[src/rtl/f_stage_pkg.sv]
// Shared fetch-stage constants: exception codes and instruction-memory address map.
package f_stage_pkg;

  localparam logic [4:0]  Exc_None   = 5'd0;
  localparam logic [4:0]  Exc_AdEL   = 5'd4;

  localparam logic [31:0] PC_RESET   = 32'h0000_3000;
  localparam logic [31:0] PC_HANDLER = 32'h0000_4180;
  localparam logic [31:0] IM_LO      = 32'h0000_3000;
  localparam logic [31:0] IM_HI      = 32'h0000_6FFC;

endpackage

[src/rtl/f_stage_if.sv]
// Fetch-stage bundle: control inputs from CP0/hazard/D, instruction memory, and F outputs toward D.
interface f_stage_if;

  logic        Req;
  logic        Stall;
  logic        eret;
  logic [31:0] EPC;
  logic        D_is_bj;
  logic        D_redirect;
  logic [31:0] D_target;

  logic [31:0] i_inst_addr;
  logic [31:0] i_inst_rdata;

  logic [31:0] F_instr;
  logic [31:0] F_PC;
  logic [4:0]  F_ExcCode;
  logic        F_isBD;
  logic        F_flush_D;

  // master: the fetch stage itself; slave: the surrounding pipeline and memory
  modport master (
    input  Req, Stall, eret, EPC, D_is_bj, D_redirect, D_target, i_inst_rdata,
    output i_inst_addr, F_instr, F_PC, F_ExcCode, F_isBD, F_flush_D
  );

  modport slave (
    output Req, Stall, eret, EPC, D_is_bj, D_redirect, D_target, i_inst_rdata,
    input  i_inst_addr, F_instr, F_PC, F_ExcCode, F_isBD, F_flush_D
  );

endinterface

[src/rtl/f_stage.sv]
// Fetch stage: PC register with redirect priority Req > Stall > eret > D_redirect > PC+4.
// Zero-cycle fetch: every F_* output is combinational from the PC register and inputs.
module f_stage
  import f_stage_pkg::*;
(
  input  logic     clk,
  input  logic     reset,
  f_stage_if.master bus
);

  logic [31:0] pc_q;
  logic [31:0] pc_d;
  logic        adel;

  // A stalled redirect is not latched: D keeps presenting it until the stall clears.
  always_comb begin
    pc_d = pc_q + 32'd4;
    if (bus.Req) begin
      pc_d = PC_HANDLER;
    end else if (bus.Stall) begin
      pc_d = pc_q;
    end else if (bus.eret) begin
      pc_d = bus.EPC;
    end else if (bus.D_redirect) begin
      pc_d = bus.D_target;
    end
  end

  always_ff @(posedge clk) begin
    if (reset) begin
      pc_q <= PC_RESET;
    end else begin
      pc_q <= pc_d;
    end
  end

  assign adel = (pc_q[1:0] != 2'b00) || (pc_q < IM_LO) || (pc_q > IM_HI);

  assign bus.i_inst_addr = pc_q;
  assign bus.F_PC        = pc_q;
  assign bus.F_instr     = adel ? 32'd0 : bus.i_inst_rdata;
  assign bus.F_ExcCode   = adel ? Exc_AdEL : Exc_None;
  assign bus.F_isBD      = bus.D_is_bj;
  // eret has no delay slot, so the instruction fetched alongside it is squashed
  assign bus.F_flush_D   = bus.eret & ~bus.Stall & ~bus.Req;

endmodule

[src/flat_wrapper.sv]
// flat-port wrapper written by rule: the top's interface ports become plain ports
module f_stage_flat import f_stage_pkg::*;
  (clk, reset, bus_Req, bus_Stall, bus_eret, bus_EPC, bus_D_is_bj, bus_D_redirect, bus_D_target, bus_i_inst_rdata, bus_i_inst_addr, bus_F_instr, bus_F_PC, bus_F_ExcCode, bus_F_isBD, bus_F_flush_D);
  f_stage_if bus_i ();
  input  logic clk;
  input  logic reset;
  input wire logic [$bits(bus_i.Req)-1:0] bus_Req;
  input wire logic [$bits(bus_i.Stall)-1:0] bus_Stall;
  input wire logic [$bits(bus_i.eret)-1:0] bus_eret;
  input wire logic [$bits(bus_i.EPC)-1:0] bus_EPC;
  input wire logic [$bits(bus_i.D_is_bj)-1:0] bus_D_is_bj;
  input wire logic [$bits(bus_i.D_redirect)-1:0] bus_D_redirect;
  input wire logic [$bits(bus_i.D_target)-1:0] bus_D_target;
  input wire logic [$bits(bus_i.i_inst_rdata)-1:0] bus_i_inst_rdata;
  output wire logic [$bits(bus_i.i_inst_addr)-1:0] bus_i_inst_addr;
  output wire logic [$bits(bus_i.F_instr)-1:0] bus_F_instr;
  output wire logic [$bits(bus_i.F_PC)-1:0] bus_F_PC;
  output wire logic [$bits(bus_i.F_ExcCode)-1:0] bus_F_ExcCode;
  output wire logic [$bits(bus_i.F_isBD)-1:0] bus_F_isBD;
  output wire logic [$bits(bus_i.F_flush_D)-1:0] bus_F_flush_D;
  assign bus_i.Req = bus_Req;
  assign bus_i.Stall = bus_Stall;
  assign bus_i.eret = bus_eret;
  assign bus_i.EPC = bus_EPC;
  assign bus_i.D_is_bj = bus_D_is_bj;
  assign bus_i.D_redirect = bus_D_redirect;
  assign bus_i.D_target = bus_D_target;
  assign bus_i.i_inst_rdata = bus_i_inst_rdata;
  assign bus_i_inst_addr = bus_i.i_inst_addr;
  assign bus_F_instr = bus_i.F_instr;
  assign bus_F_PC = bus_i.F_PC;
  assign bus_F_ExcCode = bus_i.F_ExcCode;
  assign bus_F_isBD = bus_i.F_isBD;
  assign bus_F_flush_D = bus_i.F_flush_D;
  f_stage u_core (.clk(clk), .reset(reset), .bus(bus_i));
endmodule
[config.mk]
export PLATFORM = ihp-sg13g2
export DESIGN_NAME = f_stage_flat
export DESIGN_NICKNAME = d
export VERILOG_FILES = /design/src/rtl/f_stage_pkg.sv /design/src/rtl/f_stage_if.sv /design/src/rtl/f_stage.sv /design/src/flat_wrapper.sv
export SDC_FILE = /design/constraint.sdc
export NUM_CORES = 1
export LEC_CHECK = 0
export BUFFER_PORTS_ARGS = -buffer_cell sg13g2_buf_2
export CELL_PAD_IN_SITES_DETAIL_PLACEMENT = 1
export CELL_PAD_IN_SITES_GLOBAL_PLACEMENT = 1
export CORE_MARGIN = 17
export CORE_UTILIZATION = 32
export CTS_BUF_LIST = sg13g2_buf_16
export DETAILED_ROUTE_END_ITERATION = 16
export PLACE_DENSITY = 0.91
export SYNTH_ARGS = -nofsm -noshare
export SYNTH_HDL_FRONTEND = slang
export SYNTH_SLANG_ARGS = --single-unit
[constraint.sdc]
create_clock -name clk -period 1.5 [get_ports clk]
set_input_delay 0.3 -clock clk [delete_from_list [all_inputs] [get_ports clk]]
set_output_delay 0.3 -clock clk [all_outputs]
set_load 0.01 [all_outputs]
Word level (Yosys, flattened, before mapping)
Cells that the tools add are included.
{"block": "word_totals", "register_bits": 32, "latchBits": 0, "mem_bits_rw": 0, "romBits": 0, "output_inout_bits": 103, "memories": 0}
{"block": "classes", "add_sub_neg": 1, "multipliers": 0, "div_mod_pow": 0, "magnitude_cmp": 2, "n_eq_ne": 1, "n_shift": 0, "n_mux": 6, "n_bitwise": 4, "n_reduce_logical": 4}
{"cell": "2-to-1 mux 32 bit", "count": 3}
{"cell": "adder 32 x 3 -> 32 bit (second input constant)", "count": 1}
{"cell": "> comparator 32 x 15 -> 1 bit (second input constant)", "count": 1}
{"cell": "< comparator 32 x 14 -> 1 bit (second input constant)", "count": 1}
{"cell": "2-to-1 mux 15 bit", "count": 2}
{"cell": "2-to-1 mux 3 bit", "count": 1}
{"cell": "bitwise AND 1 bit", "count": 2}
{"cell": "logical OR 1 bit", "count": 2}
{"cell": "!= test 2 bit (second input constant)", "count": 1}
{"cell": "inverter 1 bit", "count": 2}
{"cell": "nonzero test 2 bit", "count": 1}
{"cell": "OR reduction 2 bit", "count": 1}

Longest topological paths before layout
Gate-level depths: netlist of run 1.
{"block": "logic_depth", "word_depth": 5, "mapped_depth": 7, "mapped_depth_nobuf": 5}

Worst setup path before layout of run 1
OpenSTA, ideal clock, no wires.
{"block": "synth_timing", "path_kind": "register to output", "from": "reg u_core.pc_q[21] (netlist: u_core.bus.F_PC[21])", "to": "out bus_F_instr[22]", "arrival_time_ns": 1.038, "setup_slack_ns": 0.162, "stages_incl_launch_ff": 6, "cell_sequence": "dfrbpq_1 -> nor4_1 -> nand4_1 -> nor4_2 -> buf_1 -> and2_1"}
{"block": "synth_between", "elab_chain_cells": 4, "elab_cells_between_ends": 5, "classes_between": "order compare: 2; mux: 1; reduce/logical: 2"}
{"element": "start, declared", "line": "f_stage.sv:11", "source": "logic [31:0] pc_q;"}
{"element": "start signal, assigned", "line": "f_stage.sv:33", "source": "pc_q <= pc_d;"}
{"element": "< comparator 32 x 14 -> 1 bit", "line": "f_stage.sv:37", "source": "assign adel = (pc_q[1:0] != 2'b00) || (pc_q < IM_LO) || (pc_q > IM_HI);"}
{"element": "logical OR 1 bit", "line": "f_stage.sv:37"}
{"element": "logical OR 1 bit (*)", "line": "f_stage.sv:37"}
{"element": "2-to-1 mux 32 bit (*)", "line": "f_stage.sv:41", "source": "assign bus.F_instr = adel ? 32'd0 : bus.i_inst_rdata;"}
{"element": "end, declared", "line": "flat_wrapper.sv:16", "source": "output wire logic [$bits(bus_i.F_instr)-1:0] bus_F_instr;"}
Mark *: on every way between the ends. The rest lies on a longest branch, timed or not.

Worst setup path after layout of run 1
{"block": "layout_timing", "from": "reg u_core.pc_q[17] (netlist: u_core.bus.F_PC[17])", "to": "out bus_F_instr[21]"}
The elaborated chain is that of the path after synthesis.

==> out/results.tsv, run 1 <==
stage	metric	value	unit
sta	max-slew violations	0	
pwr	PnR Total Power	3030	uW
grt	global-route wire length before repair	32.0	mm
sta	Fin Clk Skew	0.00376	ns
detailed_routing	Via-to-Cell Ratio	6.00	
pwr	Lkg Pwr	0.461	uW
place	GP Congestion	0.567	
layout	max reg flops	32	
grt	initial antenna violation count	0	
synth	Ys Warns	1	
clock_tree	clk sinks	32	
setup_path	Data arrival, critical path	1.34	ns
synth	top-area cell type share of the netlist area	30.4	%
setup_path	crit-path max cell delay	0.20	ns
synth	synth unique cells	31	
clock_tree	clk root buf	buf_16	
die	# IOs	206	
sta	setup ws final	-0.137	ns
grt	total track usage	11.0	%
die	core area	15700	um^2
sta	Setup Viol. Count Final	33	
layout	final net count	783	
detailed_routing	Total Wirelength	21.9	mm
clock_tree	TritonCTS buffer count	9	
grt	vias in the first global route	4039	
clock_tree	Longest Clk Path Bufs	2	
detailed_routing	Metal4 routed WL	1.23	mm
detailed_routing	WL/cell	32.4	um
setup_path	CP Data Required Time	1.20	ns
die	Cell Rows	33	
pwr	PD cells	384	nW/um^2
setup_path	crit-path max FO	8	
sta	transition time of the tightest slew-check pin	0.389	ns
pwr	peak supply drop	7.39	mV
setup_path	Crit Path Category	register to output port	
setup_path	Cell Chain, Critical Path	nor4_2 > nand4_1 > nor4_2 > buf_2 > buf_8 > and2_1 > buf_2	
sta	Max-slew headroom	84.5	%
die	TAP cells	0	
flow_run	Max-Cap Viols	0	
synth	synthesized area per cell	12.5	um^2
grt	grt ovf	0	
detailed_routing	via count	4067	
worst_hold_path	Hold/Removal Path Class	primary input to register	
sta	Tmin final	1.64	ns
synth	Mapped Area	5160	um^2
setup_path	slowest stage cell, crit path	nand4_1	
layout	Ant. Diodes	0	
synth	most frequent cell after synthesis	buf_1	
clock_tree	H-tree depth	3	
clock_tree	Clock Latency Late Sink	0.16	ns
place	DP Worst Slack	-0.0875	ns
sta	max-fanout violation count	0	
synth	most common flop cell mapped by yosys	dfrbpq_1	
synth	largest area contributor in the netlist	dfrbpq_1	
place	Post-DP HPWL	17.7	mm
die	die extent in x	161	um
clock_tree	clock transition at the registers of the reported paths	0.02	ns
synth	register area share after synthesis	30.4	%
detailed_routing	drt first-iter violations	332	
synth	Mapped Cells	413	
layout	share of cells above drive strength 1	34.8	%
detailed_routing	DRT Pass-1 Iters	6	
detailed_routing	Residual DRC	0	
layout	synthesis-to-finish area growth	53.1	%
die	Starting Density	32.7	%
place	IO buf count	199	
die	Die Area	25900	um^2
run_status	status	complete, but fails checks	
setup_path	CP Capture Type	output port	
sta	max frequency	611	MHz
detailed_routing	ANT nets after route	0	
synth	synth top area cells	dfrbpq_1 30%, buf_1 8.4%, and2_1 7.2%	
setup_path	Startpoint Class	register	
grt	pin count of the biggest net entering global routing	9	
clock_tree	CTS tree	built	
sta	final period utilization	109	%
detailed_routing	Metal3 WL	9.50	mm
synth	Post-synth top cells	60 x buf_1, 41 x and2_1, 34 x o21ai_1	
die	die height	161	um
sta	Final Hold Fails	0	
clock_tree	Post-CTS Hold Buffers	0	
setup_path	WP buf/inv	3	
detailed_routing	Metal2 WL	11.2	mm
synth	register bit total from synthesis	32	
setup_path	Top delay family on crit path	simple AND/OR/NAND/NOR gates	
sta	RSZ-0062 raised after global routing	true	
run_status	failing checks	setup timing	
-- worst reg2reg max path: cells and delay by family (launching register included) --
| family | cells | stage delay, ns |
|---|---|---|
| buf+inv | 2 | 0.32 |
| flops | 1 | 0.19 |
| simple gates | 3 | 0.45 |
| compound gates | 2 | 0.32 |
-- what timing repair did --
item,4_1_cts,5_1_grt
pin swaps,24,3
resized for setup,10,5
setup buffers,7,4
hold endpoints to repair,0,0
setup endpoints to repair,33,43
-- worst paths after layout --
path                                     startpoint             endpoint  slack (ns)  depth (start not counted)
worst min register to register   u_core.bus.F_PC[8]   u_core.bus.F_PC[8]        0.37                          2
worst max-delay path            u_core.bus.F_PC[17]      bus_F_instr[21]       -0.14                          7
worst max register to register  u_core.bus.F_PC[20]  u_core.bus.F_PC[30]        0.04                          7
worst min-delay path                          reset  u_core.bus.F_PC[14]        0.35                          2
-- through the flow --
| stage | cell area, um^2 | utilization (%) | hold slack [ns] | cells | setup TNS (ns) |
|---|---|---|---|---|---|
| after detailed placement | 7310 | 46.4 | 0.344 | 658 | -1.06 |
| after global placement | 7310 | 46.4 | 0.327 | 658 | -0.0927 |
| after CTS | 7840 | 49.8 | 0.334 | 674 | -2.60 |
| after floorplan | 5400 | - | 0.335 | 447 | 0 |
| after global routing | 7890 | 50.1 | 0.342 | 678 | -6.46 |
| final | 7890 | 50.1 | 0.346 | 678 | -3.41 |
-- final cells by class --
| cell class | instances | area, um^2 |
|---|---|---|
| inverter | 24 | 136 |
| sequential | 32 | 1570 |
| tie | 36 | 261 |
| fill | 1220 | 7850 |
| multi-input combinational | 290 | 2980 |
| timing repair buffer | 287 | 2540 |
| clock buffer | 9 | 408 |
-- cells by family after synthesis --
group	synth area share, %
AO/OA/AOI/OAI	22.3
XOR/XNOR	0.282
buffers and inverters	12.5
flip-flops	30.4
multiplexers	1.06
other	0.282
AND/OR/NAND/NOR	33.2
-- layer usage --
metal	part of all wire [%]	vias up	track usage, %
Metal5	0	-	0
Metal4	5.6	0	0.629
Metal3	43	170	16.4
Metal2	51	1934	28.6
Metal1	-	1963	-
-- cell usage in the layout (no fill, tap or decap), drive strengths merged --
master    n
nand4    16
o21ai    34
nor4     11
inv      24
and4      9
nor2b     1
nand2b   11
or2       5
tiehi    32
a21oi    24
nand2    19
nor3     13
and3      4
tielo     4
nor2     33
or3       2
nand3    15
a21o     13
buf     296
dfrbpq   32
a221oi   21
a22oi    14
and2     41
xnor2     1
mux2      3
-- power by group --
part / total (uW) / internal, uW / switching, uW
Clock: 1190 / 869 / 325
Combinational: 612 / 288 / 324
Sequential: 1220 / 1200 / 23.9
Total: 3030 / 2350 / 673
Power figures use the tool's default switching activity.
==> run 2: changes to the inputs <==
Settings changed: ABC_AREA from default to 1, CORE_UTILIZATION 32 to 30, CTS_BUF_LIST sg13g2_buf_16 to default, PLACE_DENSITY 0.91 to 0.9.
==> run 2 against run 1 <==
Effect of this change: the flow still finishes with violations (setup timing); wire length fell by 16%; synthesized area fell by 11%; maximum frequency fell by 20%; critical path type is now register to register; largest power group unchanged; highest routed layer unchanged.
==> out/results.tsv, run 2 <==
stage	metric	value	unit	change
layout	fin cells	649		-4.3%
place	GP Congestion	0.577		+1.7%
sta	RSZ-0062 raised after global routing	true		
sta	Tmin final	2.06	ns	+0.421 ns
synth	Mapped Area	4580	um^2	-11%
setup_path	critical path depth	16		+9
setup_path	CP Capture Type	register		
synth	register area share after synthesis	34.2	%	+3.8 points
clock_tree	Clock Latency Late Sink	0.24	ns	+0.08 ns
layout	most frequent cells in the layout	203 x buf_2, 88 x buf_1, 38 x inv_1		
place	dpl cell area	6860	um^2	-6.1%
detailed_routing	Residual DRC	0		unchanged
die	core area	14900	um^2	-5.6%
layout	share of cells above drive strength 1	37.6	%	+2.8 points
setup_path	crit-path max cell delay	0.19	ns	about the same
layout	synthesis-to-finish area growth	55.9	%	
setup_path	Data arrival, critical path	2.18	ns	+0.84 ns
die	Cell Rows	32		-3.0%
clock_tree	clk sinks	32		unchanged
grt	pin count of the biggest net entering global routing	9		unchanged
synth	most frequent cell after synthesis	buf_1		
place	IO buf count	199		unchanged
die	TAP cells	0		unchanged
pwr	peak supply drop	4.03	mV	-45%
layout	final core occ	48.1	%	-2.1 points
layout	fillcell total	1206		-1.1%
sta	Setup Viol. Count Final	48		+45%
pwr	P_int	1700	uW	-28%
synth	synthesized area per cell	12.5	um^2	about the same
synth	synth top area cells	dfrbpq_1 34%, a221oi_1 10%, buf_1 8.9%		
detailed_routing	ANT nets after route	0		unchanged
setup_path	Cell Chain, Critical Path	nand2_2 > nor3_2 > nand4_1 > nor3_2 > nand4_1 > buf_2 > nor3_2 > nand4_1 > nor3_2 > nand4_1 > nor3_2 > nand3_1 > nand2_1 > nand2_2 > nand2_2 > a21oi_2		
detailed_routing	DRT Pass-1 Iters	4		-2
detailed_routing	Metal4 routed WL	372	um	-70%
synth	register bit total from synthesis	32		unchanged
layout	final net count	747		-4.6%
sta	max-fanout violation count	0		unchanged
layout	Ant. Diodes	0		unchanged
setup_path	Top delay family on crit path	simple AND/OR/NAND/NOR gates		
grt	total track usage	9.64	%	-1.4 points
detailed_routing	WL/cell	28.3	um	-13%
clock_tree	Longest Clk Path Bufs	2		unchanged
grt	vias in the first global route	3707		-8.2%
pwr	proportion of power drawn by combinational gates	22.5	%	+2.3 points
die	Die Area	24800	um^2	-4.1%
setup_path	WP buf/inv	1		-2
detailed_routing	drt first-iter violations	214		-36%
die	Starting Density	30.8	%	-1.9 points
pwr	sw power	536	uW	-20%
pwr	Clock power frac	23.4	%	-16 points
clock_tree	clk root buf	buf_4		
sta	final period utilization	137	%	+28 points
detailed_routing	Total Wirelength	18.4	mm	-16%
synth	most common flop cell mapped by yosys	dfrbpq_1		
place	DP Cell Count	627		-4.7%
setup_path	Crit Path Category	register to register		
detailed_routing	Via-to-Cell Ratio	5.36		-11%
synth	Post-synth top cells	56 x buf_1, 41 x inv_1, 34 x o21ai_1		
sta	Max-slew headroom	84.8	%	+0.30 points
setup_path	crit-path max FO	5		-3
setup_path	Reg2Reg Setup Slack	-0.56	ns	-0.60 ns
clock_tree	CTS tree	built		
clock_tree	Post-CTS Hold Buffers	0		unchanged
detailed_routing	Metal3 WL	7.30	mm	-23%
flow_run	Max-Cap Viols	0		unchanged
die	die height	158	um	-2.1%
pwr	Lkg Pwr	0.441	uW	-4.3%
setup_path	Startpoint Class	register		
pwr	Seq pwr share	54.1	%	+14 points
layout	final instance area	7140	um^2	-9.5%
setup_path	slowest stage cell, crit path	dfrbpq_2		
clock_tree	H-tree depth	3		unchanged
setup_path	Reg2Reg Depth	16		+9
pwr	PD cells	313	nW/um^2	-18%
die	die extent in x	158	um	-2.1%
synth	Ys Warns	1		unchanged
clock_tree	TritonCTS buffer count	9		unchanged
place	Post-DP HPWL	15.6	mm	-12%
sta	Fin Clk Skew	0.00594	ns	+0.00218 ns
pwr	Sw Ratio	24.0	%	+1.7 points
sta	max frequency	486	MHz	-20%
grt	global-route wire length before repair	26.6	mm	-17%
sta	Final Hold Fails	0		unchanged
run_status	failing checks	setup timing		
clock_tree	clock transition at the registers of the reported paths	0.04	ns	+0.02 ns
detailed_routing	Metal2 WL	10.7	mm	-4.5%
synth	Mapped Cells	367		-11%
synth	top-area cell type share of the netlist area	34.2	%	+3.8 points
sta	transition time of the tightest slew-check pin	0.381	ns	-0.00763 ns
grt	grt ovf	0		unchanged
layout	commonest non-fill, non-tap cell in the layout	buf_2		
sta	max-slew violations	0		unchanged
synth	largest area contributor in the netlist	dfrbpq_1		
die	# IOs	206		unchanged
setup_path	CP Data Required Time	1.62	ns	+0.42 ns
synth	synth unique cells	25		-19%
grt	initial antenna violation count	0		unchanged
setup_path	most used cell, CP	nor3_2		
worst_hold_path	Hold/Removal Path Class	primary input to register		
run_status	status	complete, but fails checks		
layout	max reg flops	32		unchanged
worst_hold_path	worst hold stages	2		unchanged
detailed_routing	via count	3480		-14%
sta	setup ws final	-0.558	ns	-0.421 ns
==> run 2: logic make-up after synthesis <==
logic type	share of synthesized area, %
flops	34.2
compound gates	25.9
xor+xnor	1.58
simple gates	23.6
buf+inv	14.4
other cells	0.317
==> run 2: final timing paths <==
| kind | from | endpoint |
|---|---|---|
| setup / recovery | u_core.bus.F_PC[3] | u_core.bus.F_PC[31] |
| hold / removal | reset | u_core.bus.F_PC[7] |
| setup reg to reg | u_core.bus.F_PC[3] | u_core.bus.F_PC[31] |
| hold reg to reg | u_core.bus.F_PC[18] | u_core.bus.F_PC[18] |
==> run 2: stage by stage <==
stage          power, uW  TNS, ns  worst slack (ns)  hold WS [ns]
3_3_place_gp        1700    -4.92            -0.388         0.362
2_1_floorplan       1450    -4.53            -0.632         0.327
4_1_cts             2240   -16.66            -0.473         0.232
5_1_grt             2340   -25.83            -0.728         0.238
6_report            2230   -17.68            -0.558         0.244
3_5_place_dp        1720    -7.86            -0.517         0.380
==> run 2: power by group through the flow <==
stage	clock network (uW)	logic (uW)	registers [uW]
3_5_place_dp	0	497	1220
6_report	522	503	1210
3_3_place_gp	0	479	1220
2_1_floorplan	0	213	1240
5_1_grt	574	552	1210
4_1_cts	529	501	1210
==> run 2: what timing repair did <==
action                                  in CTS  in global routing
resized for setup                           10                  5
setup buffers                                8                  5
endpoints found under the setup margin      47                 50
cloned                                       0                  0
pin swaps                                    3                  5
==> run 2: per-layer routing <==
metal | vias to the layer above | GRT usage, % | share of wire [%]
Metal5 | - | 0 | 0
Metal4 | 0 | 0.313 | 2.0
Metal3 | 72 | 13.8 | 40
Metal2 | 1613 | 25.8 | 58
Metal1 | 1795 | - | -
==> run 2: cell type report <==
class,count,area [um^2],area share [%]
Sequential cell,32,1570,22.0
Multi-Input combinational cell,234,2380,33.3
Clock buffer,16,181,2.54
Timing Repair Buffer,289,2510,35.2
Tie cell,36,261,3.66
Inverter,42,236,3.30
==> run 3: changes to the inputs <==
Clock period 1.5 ns to 2 ns, I/O delays scaled along.
==> run 3 against run 2 <==
Effect of this change: the run still ends with setup timing unresolved; design area down 1.7%; critical path depth unchanged; worst setup slack better by 0.26 ns; core utilization down 0.82 points; sequential share of layout area grew 0.38 points; hold slack gained 0.10 ns; clock skew grew 0.0044 ns; register-to-register slack improved by 0.26 ns; largest power group unchanged.
==> out/results.tsv, run 3 (synthesis results as in run 2) <==
stage	metric	value	unit	change
run_status	failing checks	setup timing		
setup_path	Top delay family on crit path	simple AND/OR/NAND/NOR gates		
sta	transition time of the tightest slew-check pin	0.328	ns	-0.0537 ns
clock_tree	Clock Latency Late Sink	0.23	ns	about the same
setup_path	most used cell, CP	nor3_2		
clock_tree	clk root buf	buf_4		
sta	Setup TNS	-3.90	ns	+13.78 ns
detailed_routing	Residual DRC	0		unchanged
worst_hold_path	hold wc startpoint	u_core.bus.F_PC[4]		
setup_path	Reg2Reg Setup Slack	-0.30	ns	+0.26 ns
sta	RSZ-0062 raised after global routing	true		
grt	pin count of the biggest net entering global routing	9		unchanged
place	DP Cell Count	578		-7.8%
grt	initial antenna violation count	0		unchanged
layout	synthesis-to-finish area growth	53.3	%	
clock_tree	CTS tree	built		
detailed_routing	DRT Pass-1 Iters	4		unchanged
sta	setup ws final	-0.301	ns	+0.258 ns
setup_path	crit-path max FO	4		-1
setup_path	Critical R2R Capture	u_core.bus.F_PC[30]		
clock_tree	H-tree depth	3		unchanged
place	DP Worst Slack	-0.166	ns	+0.351 ns
die	Die Area	24800	um^2	unchanged
sta	max-fanout violation count	0		unchanged
worst_hold_path	Hold/Removal Path Class	register to register		
flow_run	Max-Cap Viols	0		unchanged
setup_path	CP Data Required Time	2.10	ns	+0.48 ns
clock_tree	Longest Clk Path Bufs	2		unchanged
setup_path	CP Capture Type	register		
sta	max-slew violations	0		unchanged
place	Post-DP HPWL	14.9	mm	-4.4%
detailed_routing	Total Wirelength	19.0	mm	+3.4%
run_status	status	complete, but fails checks		
clock_tree	clk sinks	32		unchanged
pwr	peak supply drop	3.62	mV	-10%
layout	final net count	726		-2.8%
grt	vias in the first global route	3718		+0.30%
setup_path	Data arrival, critical path	2.40	ns	+0.22 ns
worst_hold_path	worst hold endpoint	u_core.bus.F_PC[4]		
layout	Ant. Diodes	0		unchanged
sta	max frequency	435	MHz	-11%
die	core area	14900	um^2	unchanged
die	Starting Density	30.8	%	unchanged
detailed_routing	via count	3570		+2.6%
setup_path	WP buf/inv	2		+1
clock_tree	Post-CTS Hold Buffers	0		unchanged
clock_tree	TritonCTS buffer count	9		unchanged
clock_tree	clock transition at the registers of the reported paths	0.04	ns	about the same
sta	final period utilization	115	%	-22 points
detailed_routing	ANT nets after route	0		unchanged
grt	total track usage	10.3	%	+0.61 points
detailed_routing	drt first-iter violations	278		+30%
grt	global-route wire length before repair	28.1	mm	+5.3%
setup_path	Crit Path Category	register to register		
sta	Max-slew headroom	86.9	%	+2.1 points
pwr	PD cells	237	nW/um^2	-24%
pwr	PnR Total Power	1670	uW	-25%
setup_path	reg2reg start	u_core.bus.F_PC[2]		
grt	grt ovf	0		unchanged
sta	Setup Viol. Count Final	41		-15%
layout	share of cells above drive strength 1	38.7	%	+1.1 points
layout	fin cells	628		-3.2%
die	die extent in x	158	um	unchanged
die	TAP cells	0		unchanged
place	IO buf count	199		unchanged
pwr	Lkg Pwr	0.451	uW	+2.4%
setup_path	Cell Chain, Critical Path	nand2_2 > nor3_2 > nand4_1 > buf_1 > nor3_2 > nand4_1 > nor3_2 > nand4_1 > nor3_2 > nand4_1 > nor3_2 > buf_2 > nand2_2 > nand2b_1 > nand3_1 > a21oi_1		
layout	most frequent cells in the layout	203 x buf_2, 68 x buf_1, 37 x inv_1		
sta	Final Hold Fails	0		unchanged
detailed_routing	WL/cell	30.3	um	+6.8%
die	Cell Rows	32		unchanged
die	die height	158	um	unchanged
detailed_routing	Via-to-Cell Ratio	5.68		+6.0%
sta	Fin Clk Skew	0.0104	ns	+0.00442 ns
setup_path	crit-path max cell delay	0.22	ns	+0.03 ns
layout	max reg flops	32		unchanged
setup_path	Reg2Reg Depth	16		unchanged
setup_path	Startpoint Class	register		
worst_hold_path	worst hold stages	2		unchanged
sta	Tmin final	2.30	ns	+0.242 ns
die	# IOs	206		unchanged
place	GP Congestion	0.592		+2.7%
layout	commonest non-fill, non-tap cell in the layout	buf_2		
setup_path	slowest stage cell, crit path	nand4_1		
[run 3: per-stage QoR]
| stage | utilization, % | hold slack (ns) | cell area, um^2 |
|---|---|---|---|
| final | 47.2 | 0.346 | 7020 |
| after global routing | 47.2 | 0.328 | 7020 |
| after CTS | 47.9 | 0.333 | 7120 |
| after detailed placement | 43.6 | 0.343 | 6480 |
| after global placement | 43.6 | 0.326 | 6480 |
| after floorplan | - | 0.327 | 4840 |
[run 3: final cells by class]
type                    count  area (um^2)
repair buffers            268         2380
flip-flops and latches     32         1570
clock buffers              16          181
tie cells                  36          261
multi-input cells         234         2380
fillers                  1189         7840
inverters                  42          241
[run 3: worst max path at each step]
| stage | start | to | slack [ns] | cells after the start |
|---|---|---|---|---|
| after floorplan | u_core.bus.F_PC[3] | u_core.bus.F_PC[31] | -0.13 | 15 |
| after global placement | u_core.bus.F_PC[3] | u_core.bus.F_PC[31] | 0.03 | 15 |
| after detailed placement | u_core.bus.F_PC[3] | u_core.bus.F_PC[31] | -0.17 | 15 |
| after CTS | u_core.bus.F_PC[2] | u_core.bus.F_PC[30] | -0.09 | 15 |
| after global routing | u_core.bus.F_PC[3] | u_core.bus.F_PC[31] | -0.42 | 16 |
| final | u_core.bus.F_PC[2] | u_core.bus.F_PC[30] | -0.30 | 16 |
[run 3: what timing repair did]
item                                   in CTS  in global routing
endpoints found under the hold margin       0                  0
setup buffers                              55                  8
setup endpoints to repair                  39                 54
gates resized for setup                    14                 10
pin swaps                                   3                 13
[run 3: layer usage]
metal	part of all wire, %	wire, um	vias up	global-route usage, %
Metal5	0.23	43	-	0
Metal4	6.0	1130	4	0.497
Metal3	42	7940	153	14.5
Metal2	52	9880	1660	27.5
Metal1	-	-	1753	-
[run 3: worst reg2reg max path, stage by stage, from the launching register on]
cell and delay [ns]:
dfrbpq_2 0.20, nand2_2 0.07, nor3_2 0.11, nand4_1 0.15, buf_1 0.11, nor3_2 0.11
nand4_1 0.22, nor3_2 0.15, nand4_1 0.18, nor3_2 0.12, nand4_1 0.16, nor3_2 0.19
buf_2 0.13, nand2_2 0.06, nand2b_1 0.06, nand3_1 0.08, a21oi_1 0.09
[run 3: power by group]
group | switching [uW] | total [uW] | internal, uW
sequential | 25.5 | 923 | 897
combinational | 191 | 362 | 171
clock | 176 | 380 | 204
